$ cat config.mk
export PLATFORM = ihp-sg13g2
export DESIGN_NAME = imem_uart_loader_flat
export DESIGN_NICKNAME = d
export VERILOG_FILES = /design/src/rtl/imem_uart_loader_pkg.sv /design/src/rtl/imem_uart_loader_if.sv /design/src/rtl/imem_uart_loader_timeout_counter.sv /design/src/rtl/imem_uart_loader.sv /design/src/flat_wrapper.sv
export SDC_FILE = /design/constraint.sdc
export NUM_CORES = 1
export LEC_CHECK = 0
export BUFFER_PORTS_ARGS = -buffer_cell sg13g2_buf_2
export CAP_MARGIN = 10
export CORE_MARGIN = 20
export CORE_UTILIZATION = 62
export DETAILED_ROUTE_END_ITERATION = 8
export GPL_ROUTABILITY_DRIVEN = 0
export HOLD_SLACK_MARGIN = 0.05
export PLACE_DENSITY = 0.95
export SLEW_MARGIN = 20
export SYNTH_ARGS = -nofsm -noshare
export SYNTH_HDL_FRONTEND = slang
export SYNTH_HIERARCHICAL = 1
export SYNTH_SLANG_ARGS = --single-unit
$ cat constraint.sdc
create_clock -name CLK -period 3.4 [get_ports CLK]
set_clock_uncertainty 0.05 [all_clocks]
set_input_delay 0.34 -clock CLK [delete_from_list [all_inputs] [get_ports CLK]]
set_output_delay 0.34 -clock CLK [all_outputs]
set_load 0.05 [all_outputs]
$ cat src/rtl/imem_uart_loader_pkg.sv
// Shared definitions for the instruction-memory UART loader.
// Holds the loader state encoding, default frame marker, memory depth
// and timeout, and a helper that identifies the in-frame states.
package imem_uart_loader_pkg;

   localparam int unsigned IMEM_DEPTH             = 32;
   localparam logic [7:0]  SYNC_BYTE_DEFAULT      = 8'hA5;
   localparam int unsigned TIMEOUT_CYCLES_DEFAULT = 1000000;

   typedef enum logic [2:0] {
      ST_IDLE,
      ST_LEN,
      ST_HI,
      ST_LO,
      ST_CSUM,
      ST_DONE,
      ST_ERROR
   } loader_state_t;

   // True while a frame is being received; drives busy and the idle timer.
   function automatic logic is_busy_state(input loader_state_t s);
      return (s == ST_LEN) || (s == ST_HI) || (s == ST_LO) || (s == ST_CSUM);
   endfunction

endpackage

$ cat src/rtl/imem_uart_loader_if.sv
// Bus between the UART receiver, the loader and the instruction memory.
//   rx_valid/rx_byte : received byte strobe and data (into the loader)
//   wr_en/wr_addr/wr_data : instruction-memory write port (from the loader)
//   load_done/load_error/busy/words_loaded : loader status (from the loader)
// master = loader side, slave = UART/memory/CPU side.
interface imem_uart_loader_if #(
   parameter int unsigned ADDR_W = 5
);

   logic              rx_valid;
   logic [7:0]        rx_byte;
   logic              wr_en;
   logic [ADDR_W-1:0] wr_addr;
   logic [15:0]       wr_data;
   logic              load_done;
   logic              load_error;
   logic              busy;
   logic [ADDR_W:0]   words_loaded;

   modport master (
      input  rx_valid, rx_byte,
      output wr_en, wr_addr, wr_data,
      output load_done, load_error, busy, words_loaded
   );

   modport slave (
      output rx_valid, rx_byte,
      input  wr_en, wr_addr, wr_data,
      input  load_done, load_error, busy, words_loaded
   );

endinterface

$ cat src/rtl/imem_uart_loader_timeout_counter.sv
// Idle-cycle timer for byte-stream loaders.
//   clk, rst : clock and synchronous active-high reset
//   clear    : restart counting (a byte arrived)
//   enable   : count only while enabled; held at 0 otherwise
//   expired  : TIMEOUT_CYCLES-1 idle cycles have elapsed while enabled
module loader_timeout_counter #(
   parameter int unsigned TIMEOUT_CYCLES = 1000000
)(
   input  logic clk,
   input  logic rst,
   input  logic clear,
   input  logic enable,
   output logic expired
);

   localparam int unsigned CNT_W = (TIMEOUT_CYCLES > 2) ? $clog2(TIMEOUT_CYCLES) : 1;
   localparam logic [CNT_W-1:0] LAST = CNT_W'(TIMEOUT_CYCLES - 1);

   logic [CNT_W-1:0] cnt;

   assign expired = enable && (cnt == LAST);

   // Saturates at LAST so expired stays asserted until the owner reacts.
   always_ff @(posedge clk) begin
      if (rst || clear || !enable) begin
         cnt <= '0;
      end else if (!expired) begin
         cnt <= cnt + CNT_W'(1);
      end
   end

endmodule

$ cat src/rtl/imem_uart_loader.sv
// Instruction-memory download sequencer.
// Parses frames of the form SYNC, LEN(1..2^ADDR_W), LEN x {hi, lo}, CSUM
// (CSUM = XOR of LEN and all data bytes) from the UART receiver and writes
// each assembled big-endian word to consecutive instruction addresses.
//   CLK, RST : clock and synchronous active-high reset
//   bus      : rx byte input, memory write port and load status outputs
module imem_uart_loader
   import imem_uart_loader_pkg::*;
#(
   parameter int unsigned ADDR_W         = $clog2(IMEM_DEPTH),
   parameter logic [7:0]  SYNC_BYTE      = SYNC_BYTE_DEFAULT,
   parameter int unsigned TIMEOUT_CYCLES = TIMEOUT_CYCLES_DEFAULT
)(
   input logic                CLK,
   input logic                RST,
   imem_uart_loader_if.master bus
);

   localparam int unsigned DEPTH = 1 << ADDR_W;

   loader_state_t state, state_n;

   logic              rx_valid;
   logic [7:0]        rx_byte;
   logic [ADDR_W:0]   len;
   logic [ADDR_W:0]   word_idx;
   logic [ADDR_W:0]   word_idx_inc;
   logic [7:0]        hi;
   logic [7:0]        csum;
   logic              in_frame;
   logic              expired;
   logic              len_ok;
   logic              last_word;
   logic              csum_ok;

   logic              wr_en_q, wr_en_n;
   logic [ADDR_W-1:0] wr_addr_q;
   logic [15:0]       wr_data_q;
   logic              done_q, done_n;
   logic              error_q, error_n;
   logic              busy_q, busy_n;
   logic [ADDR_W:0]   words_q;

   assign rx_valid     = bus.rx_valid;
   assign rx_byte      = bus.rx_byte;
   assign in_frame     = is_busy_state(state);
   assign word_idx_inc = word_idx + (ADDR_W+1)'(1);
   assign len_ok       = (rx_byte != 8'd0) && (32'(rx_byte) <= DEPTH);
   assign last_word    = (word_idx_inc >= len);
   assign csum_ok      = (rx_byte == csum);

   loader_timeout_counter #(
      .TIMEOUT_CYCLES (TIMEOUT_CYCLES)
   ) u_timeout (
      .clk     (CLK),
      .rst     (RST),
      .clear   (rx_valid),
      .enable  (in_frame),
      .expired (expired)
   );

   always_ff @(posedge CLK) begin
      if (RST) begin
         state <= ST_IDLE;
      end else begin
         state <= state_n;
      end
   end

   // Status outputs are registered from the next state so they change one
   // cycle after the deciding byte, in step with the state register.
   always_comb begin
      state_n = state;
      unique case (state)
         ST_IDLE, ST_DONE, ST_ERROR: begin
            if (rx_valid && (rx_byte == SYNC_BYTE)) state_n = ST_LEN;
         end
         ST_LEN: begin
            if (rx_valid) state_n = len_ok ? ST_HI : ST_ERROR;
         end
         ST_HI: begin
            if (rx_valid) state_n = ST_LO;
         end
         ST_LO: begin
            if (rx_valid) state_n = last_word ? ST_CSUM : ST_HI;
         end
         ST_CSUM: begin
            if (rx_valid) state_n = csum_ok ? ST_DONE : ST_ERROR;
         end
         default: state_n = ST_IDLE;
      endcase
      // A byte arriving on the expiry cycle takes precedence over the timeout.
      if (in_frame && expired && !rx_valid) state_n = ST_ERROR;

      wr_en_n = (state == ST_LO) && rx_valid;
      done_n  = (state_n == ST_DONE);
      error_n = (state_n == ST_ERROR);
      busy_n  = is_busy_state(state_n);
   end

   always_ff @(posedge CLK) begin
      if (RST) begin
         wr_en_q   <= 1'b0;
         wr_addr_q <= '0;
         wr_data_q <= '0;
         done_q    <= 1'b0;
         error_q   <= 1'b0;
         busy_q    <= 1'b0;
         words_q   <= '0;
         len       <= '0;
         word_idx  <= '0;
         hi        <= '0;
         csum      <= '0;
      end else begin
         wr_en_q <= wr_en_n;
         done_q  <= done_n;
         error_q <= error_n;
         busy_q  <= busy_n;
         if (rx_valid) begin
            unique case (state)
               ST_LEN: begin
                  len      <= rx_byte[ADDR_W:0];
                  word_idx <= '0;
                  csum     <= rx_byte;
               end
               ST_HI: begin
                  hi   <= rx_byte;
                  csum <= csum ^ rx_byte;
               end
               ST_LO: begin
                  csum      <= csum ^ rx_byte;
                  wr_addr_q <= word_idx[ADDR_W-1:0];
                  wr_data_q <= {hi, rx_byte};
                  word_idx  <= word_idx_inc;
               end
               ST_CSUM: begin
                  if (csum_ok) words_q <= len;
               end
               default: ;
            endcase
         end
      end
   end

   assign bus.wr_en        = wr_en_q;
   assign bus.wr_addr      = wr_addr_q;
   assign bus.wr_data      = wr_data_q;
   assign bus.load_done    = done_q;
   assign bus.load_error   = error_q;
   assign bus.busy         = busy_q;
   assign bus.words_loaded = words_q;

endmodule

$ cat src/flat_wrapper.sv
// flat-port wrapper written by rule: the top's interface ports become plain ports
module imem_uart_loader_flat import imem_uart_loader_pkg::*;
#(
   parameter int unsigned ADDR_W         = $clog2(IMEM_DEPTH),
   parameter logic [7:0]  SYNC_BYTE      = SYNC_BYTE_DEFAULT,
   parameter int unsigned TIMEOUT_CYCLES = TIMEOUT_CYCLES_DEFAULT
)
  (CLK, RST, bus_rx_valid, bus_rx_byte, bus_wr_en, bus_wr_addr, bus_wr_data, bus_load_done, bus_load_error, bus_busy, bus_words_loaded);
  imem_uart_loader_if #(.ADDR_W(ADDR_W)) bus_i ();
  input logic CLK;
  input logic RST;
  input wire logic [$bits(bus_i.rx_valid)-1:0] bus_rx_valid;
  input wire logic [$bits(bus_i.rx_byte)-1:0] bus_rx_byte;
  output wire logic [$bits(bus_i.wr_en)-1:0] bus_wr_en;
  output wire logic [$bits(bus_i.wr_addr)-1:0] bus_wr_addr;
  output wire logic [$bits(bus_i.wr_data)-1:0] bus_wr_data;
  output wire logic [$bits(bus_i.load_done)-1:0] bus_load_done;
  output wire logic [$bits(bus_i.load_error)-1:0] bus_load_error;
  output wire logic [$bits(bus_i.busy)-1:0] bus_busy;
  output wire logic [$bits(bus_i.words_loaded)-1:0] bus_words_loaded;
  assign bus_i.rx_valid = bus_rx_valid;
  assign bus_i.rx_byte = bus_rx_byte;
  assign bus_wr_en = bus_i.wr_en;
  assign bus_wr_addr = bus_i.wr_addr;
  assign bus_wr_data = bus_i.wr_data;
  assign bus_load_done = bus_i.load_done;
  assign bus_load_error = bus_i.load_error;
  assign bus_busy = bus_i.busy;
  assign bus_words_loaded = bus_i.words_loaded;
  imem_uart_loader #(.ADDR_W(ADDR_W), .SYNC_BYTE(SYNC_BYTE), .TIMEOUT_CYCLES(TIMEOUT_CYCLES)) u_core (.CLK(CLK), .RST(RST), .bus(bus_i));
endmodule
==> results of run 1 <==
## power by group through the flow
stage                     clock (uW)  sequential, uW  combinational [uW]
final                            625            1390                 283
after global routing             676            1390                 308
after CTS                        637            1390                 275
after detailed placement           0            1400                 271
after global placement             0            1400                 255
after floorplan                    0            1400                 201
## worst max-delay path: stages (launching register included)
cell      delay [ps]
dfrbpq_1         220
nor2_1           210
xnor2_1          140
inv_1             90
nor4_2           190
nand3b_1         280
inv_1             90
inv_1             50
nor2_1           140
nor2_1            70
a221oi_1         130
o21ai_1          160
xnor2_1          130
a221oi_1         170
## layout make-up
| type | instances | area [sq um] | area share |
|---|---|---|---|
| flip-flops and latches | 82 | 4020 | 0.434 |
| clock buffers | 17 | 392 | 0.0424 |
| inverters | 16 | 87.1 | 0.00941 |
| multi-input cells | 373 | 3480 | 0.376 |
| repair buffers | 73 | 604 | 0.0653 |
| tie cells | 82 | 595 | 0.0643 |
| clock inverters | 14 | 76.2 | 0.00824 |
## layer usage
| metal | vias to the layer above | GRT usage | wire length, um |
|---|---|---|---|
| Metal5 | - | 0 | 17 |
| Metal4 | 2 | 0.0111 | 1200 |
| Metal3 | 190 | 0.114 | 5530 |
| Metal2 | 1752 | 0.239 | 7950 |
| Metal1 | 1968 | - | - |
## through the flow
stage	utilization	setup WS, ps	hold WS [ps]
floorplan	-	1460	223
global placement	0.714	1360	228
detailed placement	0.714	1190	237
CTS	0.752	1170	180
global route	0.752	910	175
finish	0.752	1120	196
## cells in the final DEF, fill, tap and decap left out, types with 4 or more instances in the layout
master and instances:
nand3_1 15, nor2_1 43, a21oi_1 59, buf_2 41, inv_1 30, buf_8 16
dfrbpq_1 82, nor3_1 7, nor2b_1 7, nor4_1 9, nand4_1 12, or3_1 6
and2_1 8, nand3b_1 4, a22oi_1 4, a221oi_1 7, tiehi 82, a21o_1 6
nand2b_1 11, o21ai_1 15, xnor2_1 29, nand2_1 112, or2_1 5, buf_1 32
## state kept, by name (all words and copies together) (netlist names)
register and count:
u_core/bus.wr_data 16, u_core/bus.busy 1, u_core/csum 8, u_core/bus.wr_en 1, u_core/word_idx 6, u_core/len 6
u_core/bus.load_error 1, u_core/bus.load_done 1, u_core/u_timeout/cnt 20, u_core/bus.wr_addr 5, u_core/hi 8, u_core/bus.words_loaded 6
u_core/state 3
## Yosys cell counts (5+ instances only)
master    count
nand3_1      15
dfrbpq_1     82
or3_1         6
a21oi_1      59
nor2b_1       7
or2_1         5
nand4_1      12
o21ai_1      15
and2_1        8
a21o_1        6
a221oi_1      7
buf_2         7
nor4_1        9
nor2_1       43
buf_1        17
xnor2_1      29
inv_1        16
nand2b_1     11
nor3_1        7
nand2_1     112
## logic make-up (layout without fill, tap and decap cells)
| group | after synthesis | count (layout) | synth area share |
|---|---|---|---|
| other | 2 | 82 | 0.00184 |
| DFF | 82 | 82 | 0.510 |
| buffers and inverters | 44 | 120 | 0.0467 |
| xor gates and xnor gates | 30 | 30 | 0.0552 |
| AOI/OAI and AO/OA | 91 | 91 | 0.113 |
| and+or+nand+nor | 251 | 251 | 0.271 |
| muxes | 1 | 1 | 0.00230 |
## path summary, 6_finish.rpt
path,start,end,slack (ps),depth (start not counted)
worst min-delay path,bus_rx_byte[7],u_core/hi[7],200,3
worst min register to register,u_core/hi[2],u_core/bus.wr_data[10],250,2
worst max-delay path,u_core/state[0],u_core/bus.busy,1120,13
worst max register to register,u_core/state[0],u_core/bus.busy,1120,13
==> results.sh, run 1 <==
export IMPL_place_area_sq_um=8790
export IMPL_required_ps=3540
export IMPL_first_pass_iters=5
export IMPL_hold_viol=0
export IMPL_die_w_um=153
export IMPL_pwr_share_clk=0.272
export IMPL_synth_cells=501
export IMPL_insertion_delay_ps=340
export IMPL_drtAntennaViolNets=0
export IMPL_worstPathArrival_ps=2420
export IMPL_tightest_slew_ps=373
export IMPL_grt_use_total=0.0867
export IMPL_synth_warnings=5
export IMPL_grt_pass1_wl_um=23500
export IMPL_syn_area_sq_um=7880
export IMPL_fin_crit_ps=2280
export IMPL_synth_sequential_area_ratio=0.510
export IMPL_setup_tns_ps=0
export IMPL_rows=29
export IMPL_switching_share=0.201
export IMPL_total_power_uw=2300
export IMPL_cts_buffers_inserted=17
export IMPL_max_freq_ghz=0.439
export IMPL_switching_power_uw=462
export IMPL_status="finished, violations left"
export IMPL_vias=3912
export IMPL_cts_root_buf="buf_4"
export IMPL_maxCapViolCount=0
export IMPL_p_int_uw=1840
export IMPL_clock_sinks=82
export IMPL_io_buffers=41
export IMPL_die_y_um=153
export IMPL_ys_ff_latch=82
export IMPL_slew_headroom=0.851
export IMPL_viasPerCell=5.95
export IMPL_synth_area_leaders="dfrbpq_1, nand2_1, a21oi_1, xnor2_1, nor2_1"
export IMPL_drt_wirelength_per_cell_um=22.4
export IMPL_post_dp_hpwl_um=11300
export IMPL_drive_gt1_frac=0.0959
export IMPL_clk_path_buf_depth=2
export IMPL_antenna_found_initial=0
export IMPL_fp_coreArea_sq_um=12300
export IMPL_synth_distinct_cells=34
export IMPL_share_comb_of_total_power=0.123
export IMPL_hold_buffers=0
export IMPL_drv_fanout=1
export IMPL_drtIter0Drc=325
export IMPL_pwr_density_cell_nw_per_um2=248
export IMPL_route_detailed_drc=0
export IMPL_areaGrowthSynthToFinish_pct=17.4
export IMPL_setup_viol=0
export IMPL_postCtsSetupBuffers=0
export IMPL_ctsHtreeMaxLevel=4
export IMPL_io_pins=42
export IMPL_avgSynthCellArea_sq_um=15.7
export IMPL_violations="fanout limit"
export IMPL_dp_cells=626
export IMPL_final_area_sq_um=9250
export IMPL_path_class="reg -> reg"
export IMPL_dieArea_sq_um=23300
export IMPL_slew_violations=0
export IMPL_initial_core_util=0.640
export IMPL_overflow=0
export IMPL_vdd_drop_max_mv=3.90
export IMPL_grt_pass1_vias=3766
export IMPL_grt_max_degree=17
export IMPL_tap_cells=0
export IMPL_diodes=0
export IMPL_cts_tree="done"
export IMPL_p_leak_uw=0.237
export IMPL_cp_start_kind="flop"
export IMPL_yosys_area_top_type="dfrbpq_1"
export IMPL_nNetsFinal=656
export IMPL_post_route_period_util=0.670
export IMPL_cts_resized_gates=0
export IMPL_synthFlopType="dfrbpq_1"
export IMPL_wl_um=14700
export IMPL_critPathMaxFanout=6
export IMPL_nFillCells=540
export IMPL_hold_path_class="in -> reg"
export IMPL_crit_path_end_kind="flop"
export IMPL_path_clk_slew_ps=40
export IMPL_synth_top_area_frac=0.510
export IMPL_fin_cells=657
export IMPL_rsz0062_at_grt="false"
export IMPL_seqPwrFrac=0.605
(Power assumes the default switching activity.)
==> run 2, diff against run 1 <==
--- a/config.mk
+++ b/config.mk
@@ -8,11 +8,11 @@
 export BUFFER_PORTS_ARGS = -buffer_cell sg13g2_buf_2
 export CAP_MARGIN = 10
 export CORE_MARGIN = 20
-export CORE_UTILIZATION = 62
+export CORE_UTILIZATION = 59
 export DETAILED_ROUTE_END_ITERATION = 8
 export GPL_ROUTABILITY_DRIVEN = 0
 export HOLD_SLACK_MARGIN = 0.05
-export PLACE_DENSITY = 0.95
+export PLACE_DENSITY = 0.93
 export SLEW_MARGIN = 20
 export SYNTH_ARGS = -nofsm -noshare
 export SYNTH_HDL_FRONTEND = slang
==> constraint.sdc (replaced) <==
create_clock -name CLK -period 2.1 [get_ports CLK]
set_clock_uncertainty 0.05 [all_clocks]
set_input_delay 0.21 -clock CLK [delete_from_list [all_inputs] [get_ports CLK]]
set_output_delay 0.21 -clock CLK [all_outputs]
set_load 0.05 [all_outputs]
==> results.sh, run 2 (synthesis gave the netlist of run 1 again) <==
export IMPL_rows=29
export IMPL_required_ps=2250
export IMPL_setup_viol=0
export IMPL_post_place_ws_ps=218
export IMPL_grt_use_total=0.0827
export IMPL_io_buffers=41
export IMPL_path_clk_slew_ps=40
export IMPL_antenna_found_initial=0
export IMPL_hold_path_class="in -> reg"
export IMPL_crit_path_end_kind="flop"
export IMPL_fin_crit_ps=1910
export IMPL_viasPerCell=6.03
export IMPL_dp_cells=629
export IMPL_maxCapViolCount=0
export IMPL_fin_ws_ps=189
export IMPL_drtIter0Drc=317
export IMPL_post_dp_hpwl_um=10900
export IMPL_fp_coreArea_sq_um=12600
export IMPL_post_route_period_util=0.910
export IMPL_route_detailed_drc=0
export IMPL_overflow=0
export IMPL_fin_cells=664
export IMPL_violations="fanout limit"
export IMPL_slew_violations=0
export IMPL_wl_metal2_um=7750
export IMPL_drtAntennaViolNets=0
export IMPL_grt_pass1_vias=3776
export IMPL_cts_root_buf="buf_4"
export IMPL_wl_metal4_um=1310
export IMPL_cp_start_kind="flop"
export IMPL_slew_headroom=0.858
export IMPL_vdd_drop_max_mv=4.86
export IMPL_wl_um=14500
export IMPL_layout_commonest_cell="nand2_1"
export IMPL_die_w_um=156
export IMPL_cts_resized_gates=0
export IMPL_io_pins=42
export IMPL_clock_sinks=82
export IMPL_nFillCells=558
export IMPL_clk_path_buf_depth=2
export IMPL_path_class="reg -> reg"
export IMPL_layout_common_cells="nand2_1, dfrbpq_1, tiehi"
export IMPL_worstPathArrival_ps=2060
export IMPL_max_freq_ghz=0.523
export IMPL_place_area_sq_um=8810
export IMPL_initial_core_util=0.624
export IMPL_cts_buffers_inserted=17
export IMPL_grt_max_degree=17
export IMPL_dieArea_sq_um=24200
export IMPL_drv_fanout=1
export IMPL_setup_tns_ps=0
export IMPL_ctsHtreeMaxLevel=4
export IMPL_first_pass_iters=4
export IMPL_final_area_sq_um=9330
export IMPL_grt_pass1_wl_um=22900
export IMPL_tap_cells=0
export IMPL_drive_gt1_frac=0.0949
export IMPL_p_leak_uw=0.253
export IMPL_vias=4003
export IMPL_hold_path_depth=3
export IMPL_largest_reg_flops=20
export IMPL_metal3WireLength_um=5360
export IMPL_pwr_density_cell_nw_per_um2=400
export IMPL_reg2reg_depth=13
export IMPL_critPathMaxFanout=6
export IMPL_cts_tree="done"
export IMPL_top_register="u_core/u_timeout/cnt"
export IMPL_tightest_slew_ps=356
export IMPL_top_layer_used="Metal5"
export IMPL_drt_wirelength_per_cell_um=21.8
export IMPL_rsz0062_at_grt="false"
export IMPL_diodes=0
export IMPL_status="finished, violations left"
export IMPL_nNetsFinal=663
export IMPL_die_y_um=156
export IMPL_areaGrowthSynthToFinish_pct=18.4
export IMPL_hold_viol=0
export IMPL_insertion_delay_ps=340
[run 2: repair_timing]
item                                    in CTS  in global routing
hold buffers                                 3                  0
endpoints found under the setup margin       0                  1
hold endpoints to repair                     5                  0
setup buffers                                0                  1
[run 2: cell type report]
class / count / area, sq um / share of cell area
clock buffer: 17 / 392 / 0.0420
inverter: 16 / 87.1 / 0.00933
clock inverter: 14 / 76.2 / 0.00817
tie: 82 / 595 / 0.0638
sequential: 82 / 4020 / 0.430
timing repair buffer: 80 / 682 / 0.0731
multi-input combinational: 373 / 3480 / 0.373
[run 2: report_power, final]
part,switching (uW),total (uW),internal [uW]
clock network,423,1020,594
logic,293,463,170
registers,31.5,2250,2220
[run 2: worst paths after layout]
path                               from                          to  slack, ps
min                      bus_rx_byte[3]               u_core/len[3]         70
max                     u_core/state[0]             u_core/bus.busy        190
min reg2reg  u_core/bus.words_loaded[0]  u_core/bus.words_loaded[0]        250
max reg2reg             u_core/state[0]             u_core/bus.busy        190
[run 2: routing by layer]
layer   up-vias  global-route usage
Metal1     1996                   -
Metal2     1787               0.233
Metal3      216               0.108
Metal4        4             0.00670
Metal5        -                   0
[run 2: through the flow]
| stage | power [uW] | hold slack (ps) | util |
|---|---|---|---|
| after floorplan | 2600 | 223 | - |
| after global placement | 2690 | 232 | 0.697 |
| after detailed placement | 2710 | 236 | 0.697 |
| after CTS | 3740 | 52.0 | 0.738 |
| after global routing | 3850 | 50.5 | 0.739 |
| final | 3730 | 67.5 | 0.739 |
[run 2: critical path: stages, from the launching register on]
cell and delay, ps:
dfrbpq_1 210, nor2_1 100, xnor2_1 110, inv_1 80, nor4_2 190, nand3b_1 150, inv_1 70, inv_1 50
nor2_1 140, nor2_1 80, a221oi_1 140, o21ai_1 120, xnor2_1 130, a221oi_1 160
==> run 3, diff against run 2 <==
--- a/config.mk
+++ b/config.mk
@@ -12,7 +12,7 @@
 export DETAILED_ROUTE_END_ITERATION = 8
 export GPL_ROUTABILITY_DRIVEN = 0
 export HOLD_SLACK_MARGIN = 0.05
-export PLACE_DENSITY = 0.93
+export PLACE_DENSITY = 0.82
 export SLEW_MARGIN = 20
 export SYNTH_ARGS = -nofsm -noshare
 export SYNTH_HDL_FRONTEND = slang
==> results.sh, run 3 (synthesis gave the netlist of run 1 again) <==
export IMPL_status="finished, violations left"
export IMPL_violations="fanout limit"
export IMPL_vias=3817
export IMPL_grt_pass1_vias=3737
export IMPL_areaGrowthSynthToFinish_pct=18.8
export IMPL_slew_violations=0
export IMPL_route_detailed_drc=0
export IMPL_total_power_uw=3730
export IMPL_die_y_um=156
export IMPL_first_pass_iters=4
export IMPL_fin_crit_ps=1900
export IMPL_tap_cells=0
export IMPL_maxCapViolCount=0
export IMPL_critPathMaxFanout=6
export IMPL_path_class="reg -> reg"
export IMPL_multiInputGateArea_sq_um=3480
export IMPL_path_cells="nor2_1, xnor2_1, inv_1, nor4_2, nand3b_1, inv_1, inv_1, nor2_1, nor2_1, a221oi_1, o21ai_1, xnor2_1, a221oi_1"
export IMPL_diodes=0
export IMPL_required_ps=2250
export IMPL_fp_coreArea_sq_um=12600
export IMPL_post_dp_hpwl_um=10700
export IMPL_fin_ws_ps=195
export IMPL_io_buffers=41
export IMPL_insertion_delay_ps=340
export IMPL_largest_reg_flops=20
export IMPL_rows=29
export IMPL_drv_fanout=1
export IMPL_layout_common_cells="nand2_1, dfrbpq_1, tiehi"
export IMPL_overflow=0
export IMPL_viasPerCell=5.71
export IMPL_cts_buffers_inserted=17
export IMPL_drtIter0Drc=284
export IMPL_clk_path_buf_depth=2
export IMPL_top_layer_used="Metal4"
export IMPL_path_buf_inv=3
export IMPL_rsz0062_at_grt="false"
export IMPL_hold_viol=0
export IMPL_path_delay_family="simple AND/OR/NAND/NOR gates"
export IMPL_setup_tns_ps=0
export IMPL_die_w_um=156
export IMPL_wl_metal2_um=7710
export IMPL_path_depth=13
export IMPL_metal3WireLength_um=5670
export IMPL_reg2reg_depth=13
export IMPL_setup_viol=0
export IMPL_cts_tree="done"
export IMPL_cp_start_kind="flop"
export IMPL_wl_um=14000
export IMPL_drive_gt1_frac=0.0943
export IMPL_clock_sinks=82
export IMPL_p_leak_uw=0.249
export IMPL_worstPathArrival_ps=2050
export IMPL_hold_path_class="in -> reg"
export IMPL_layout_commonest_cell="nand2_1"
export IMPL_wl_metal4_um=664
export IMPL_dieArea_sq_um=24200
export IMPL_utilization=0.741
export IMPL_post_route_period_util=0.907
export IMPL_io_pins=42
export IMPL_grt_use_total=0.0822
export IMPL_cp_slowest_cell="dfrbpq_1"
export IMPL_regArea_sq_um=4020
export IMPL_slew_headroom=0.849
export IMPL_antenna_found_initial=0
export IMPL_cts_root_buf="buf_4"
export IMPL_post_place_ws_ps=218
export IMPL_cpPeakStageDelay_ps=220
export IMPL_crit_path_end_kind="flop"
export IMPL_hold_path_depth=3
export IMPL_drtAntennaViolNets=0
export IMPL_vdd_drop_max_mv=10.6
export IMPL_tightest_slew_ps=378
export IMPL_grt_max_degree=17
export IMPL_drt_wirelength_per_cell_um=21.0
export IMPL_path_clk_slew_ps=30
export IMPL_max_freq_ghz=0.525
export IMPL_nFillCells=572
export IMPL_cts_resized_gates=0
export IMPL_pwr_density_cell_nw_per_um2=398
export IMPL_initial_core_util=0.624
export IMPL_top_register="u_core/u_timeout/cnt"
export IMPL_grt_pass1_wl_um=22800
export IMPL_nNetsFinal=667
export IMPL_ctsHtreeMaxLevel=4
run 3: where the power goes:
| group | internal [uW] | switching (uW) |
|---|---|---|
| sequential | 2220 | 36.4 |
| combinational | 172 | 278 |
| clock | 595 | 429 |
run 3: area by class of cell:
type                       instances  share of cell area
sequential                        82               0.429
clock inverter                    14             0.00814
tie                               82              0.0636
multi-input combinational        373               0.372
clock buffer                      17              0.0419
timing repair buffer              84              0.0760
inverter                          16             0.00930
run 3: path summary, 6_finish.rpt:
| check | slack, ps | start | endpoint |
|---|---|---|---|
| max | 200 | u_core/state[1] | u_core/bus.busy |
| min | 70 | bus_rx_byte[1] | u_core/bus.wr_data[1] |
| max reg2reg | 200 | u_core/state[1] | u_core/bus.busy |
| min reg2reg | 250 | u_core/bus.wr_data[14] | u_core/bus.wr_data[14] |
run 3: per-layer routing:
metal,vias to the layer above,track usage
Metal3,112,0.116
Metal2,1711,0.223
Metal5,-,0
Metal1,1994,-
Metal4,0,0.00306
run 3: per-stage QoR:
stage | area [sq um] | hold WS, ps | instances
finish | 9360 | 71.5 | 668
global route | 9360 | 59.1 | 668
CTS | 9350 | 57.9 | 666
detailed placement | 8830 | 240 | 632
global placement | 8830 | 232 | 632
floorplan | 8460 | 223 | 581
run 3: worst reg2reg max path, stage delays in order (launching register included):
cell and delay [ps]:
dfrbpq_1 220, nor2_1 110, xnor2_1 110, inv_1 80, nor4_2 200, nand3b_1 140
inv_1 70, inv_1 50, nor2_1 130, nor2_1 60, a221oi_1 130, o21ai_1 140
xnor2_1 130, a221oi_1 160
run 3: timing repair:
action | 4_1_cts | 5_1_grt
hold buffers | 3 | 0
setup buffers | 0 | 2
hold endpoints to repair | 5 | 0
setup endpoints to repair | 0 | 1
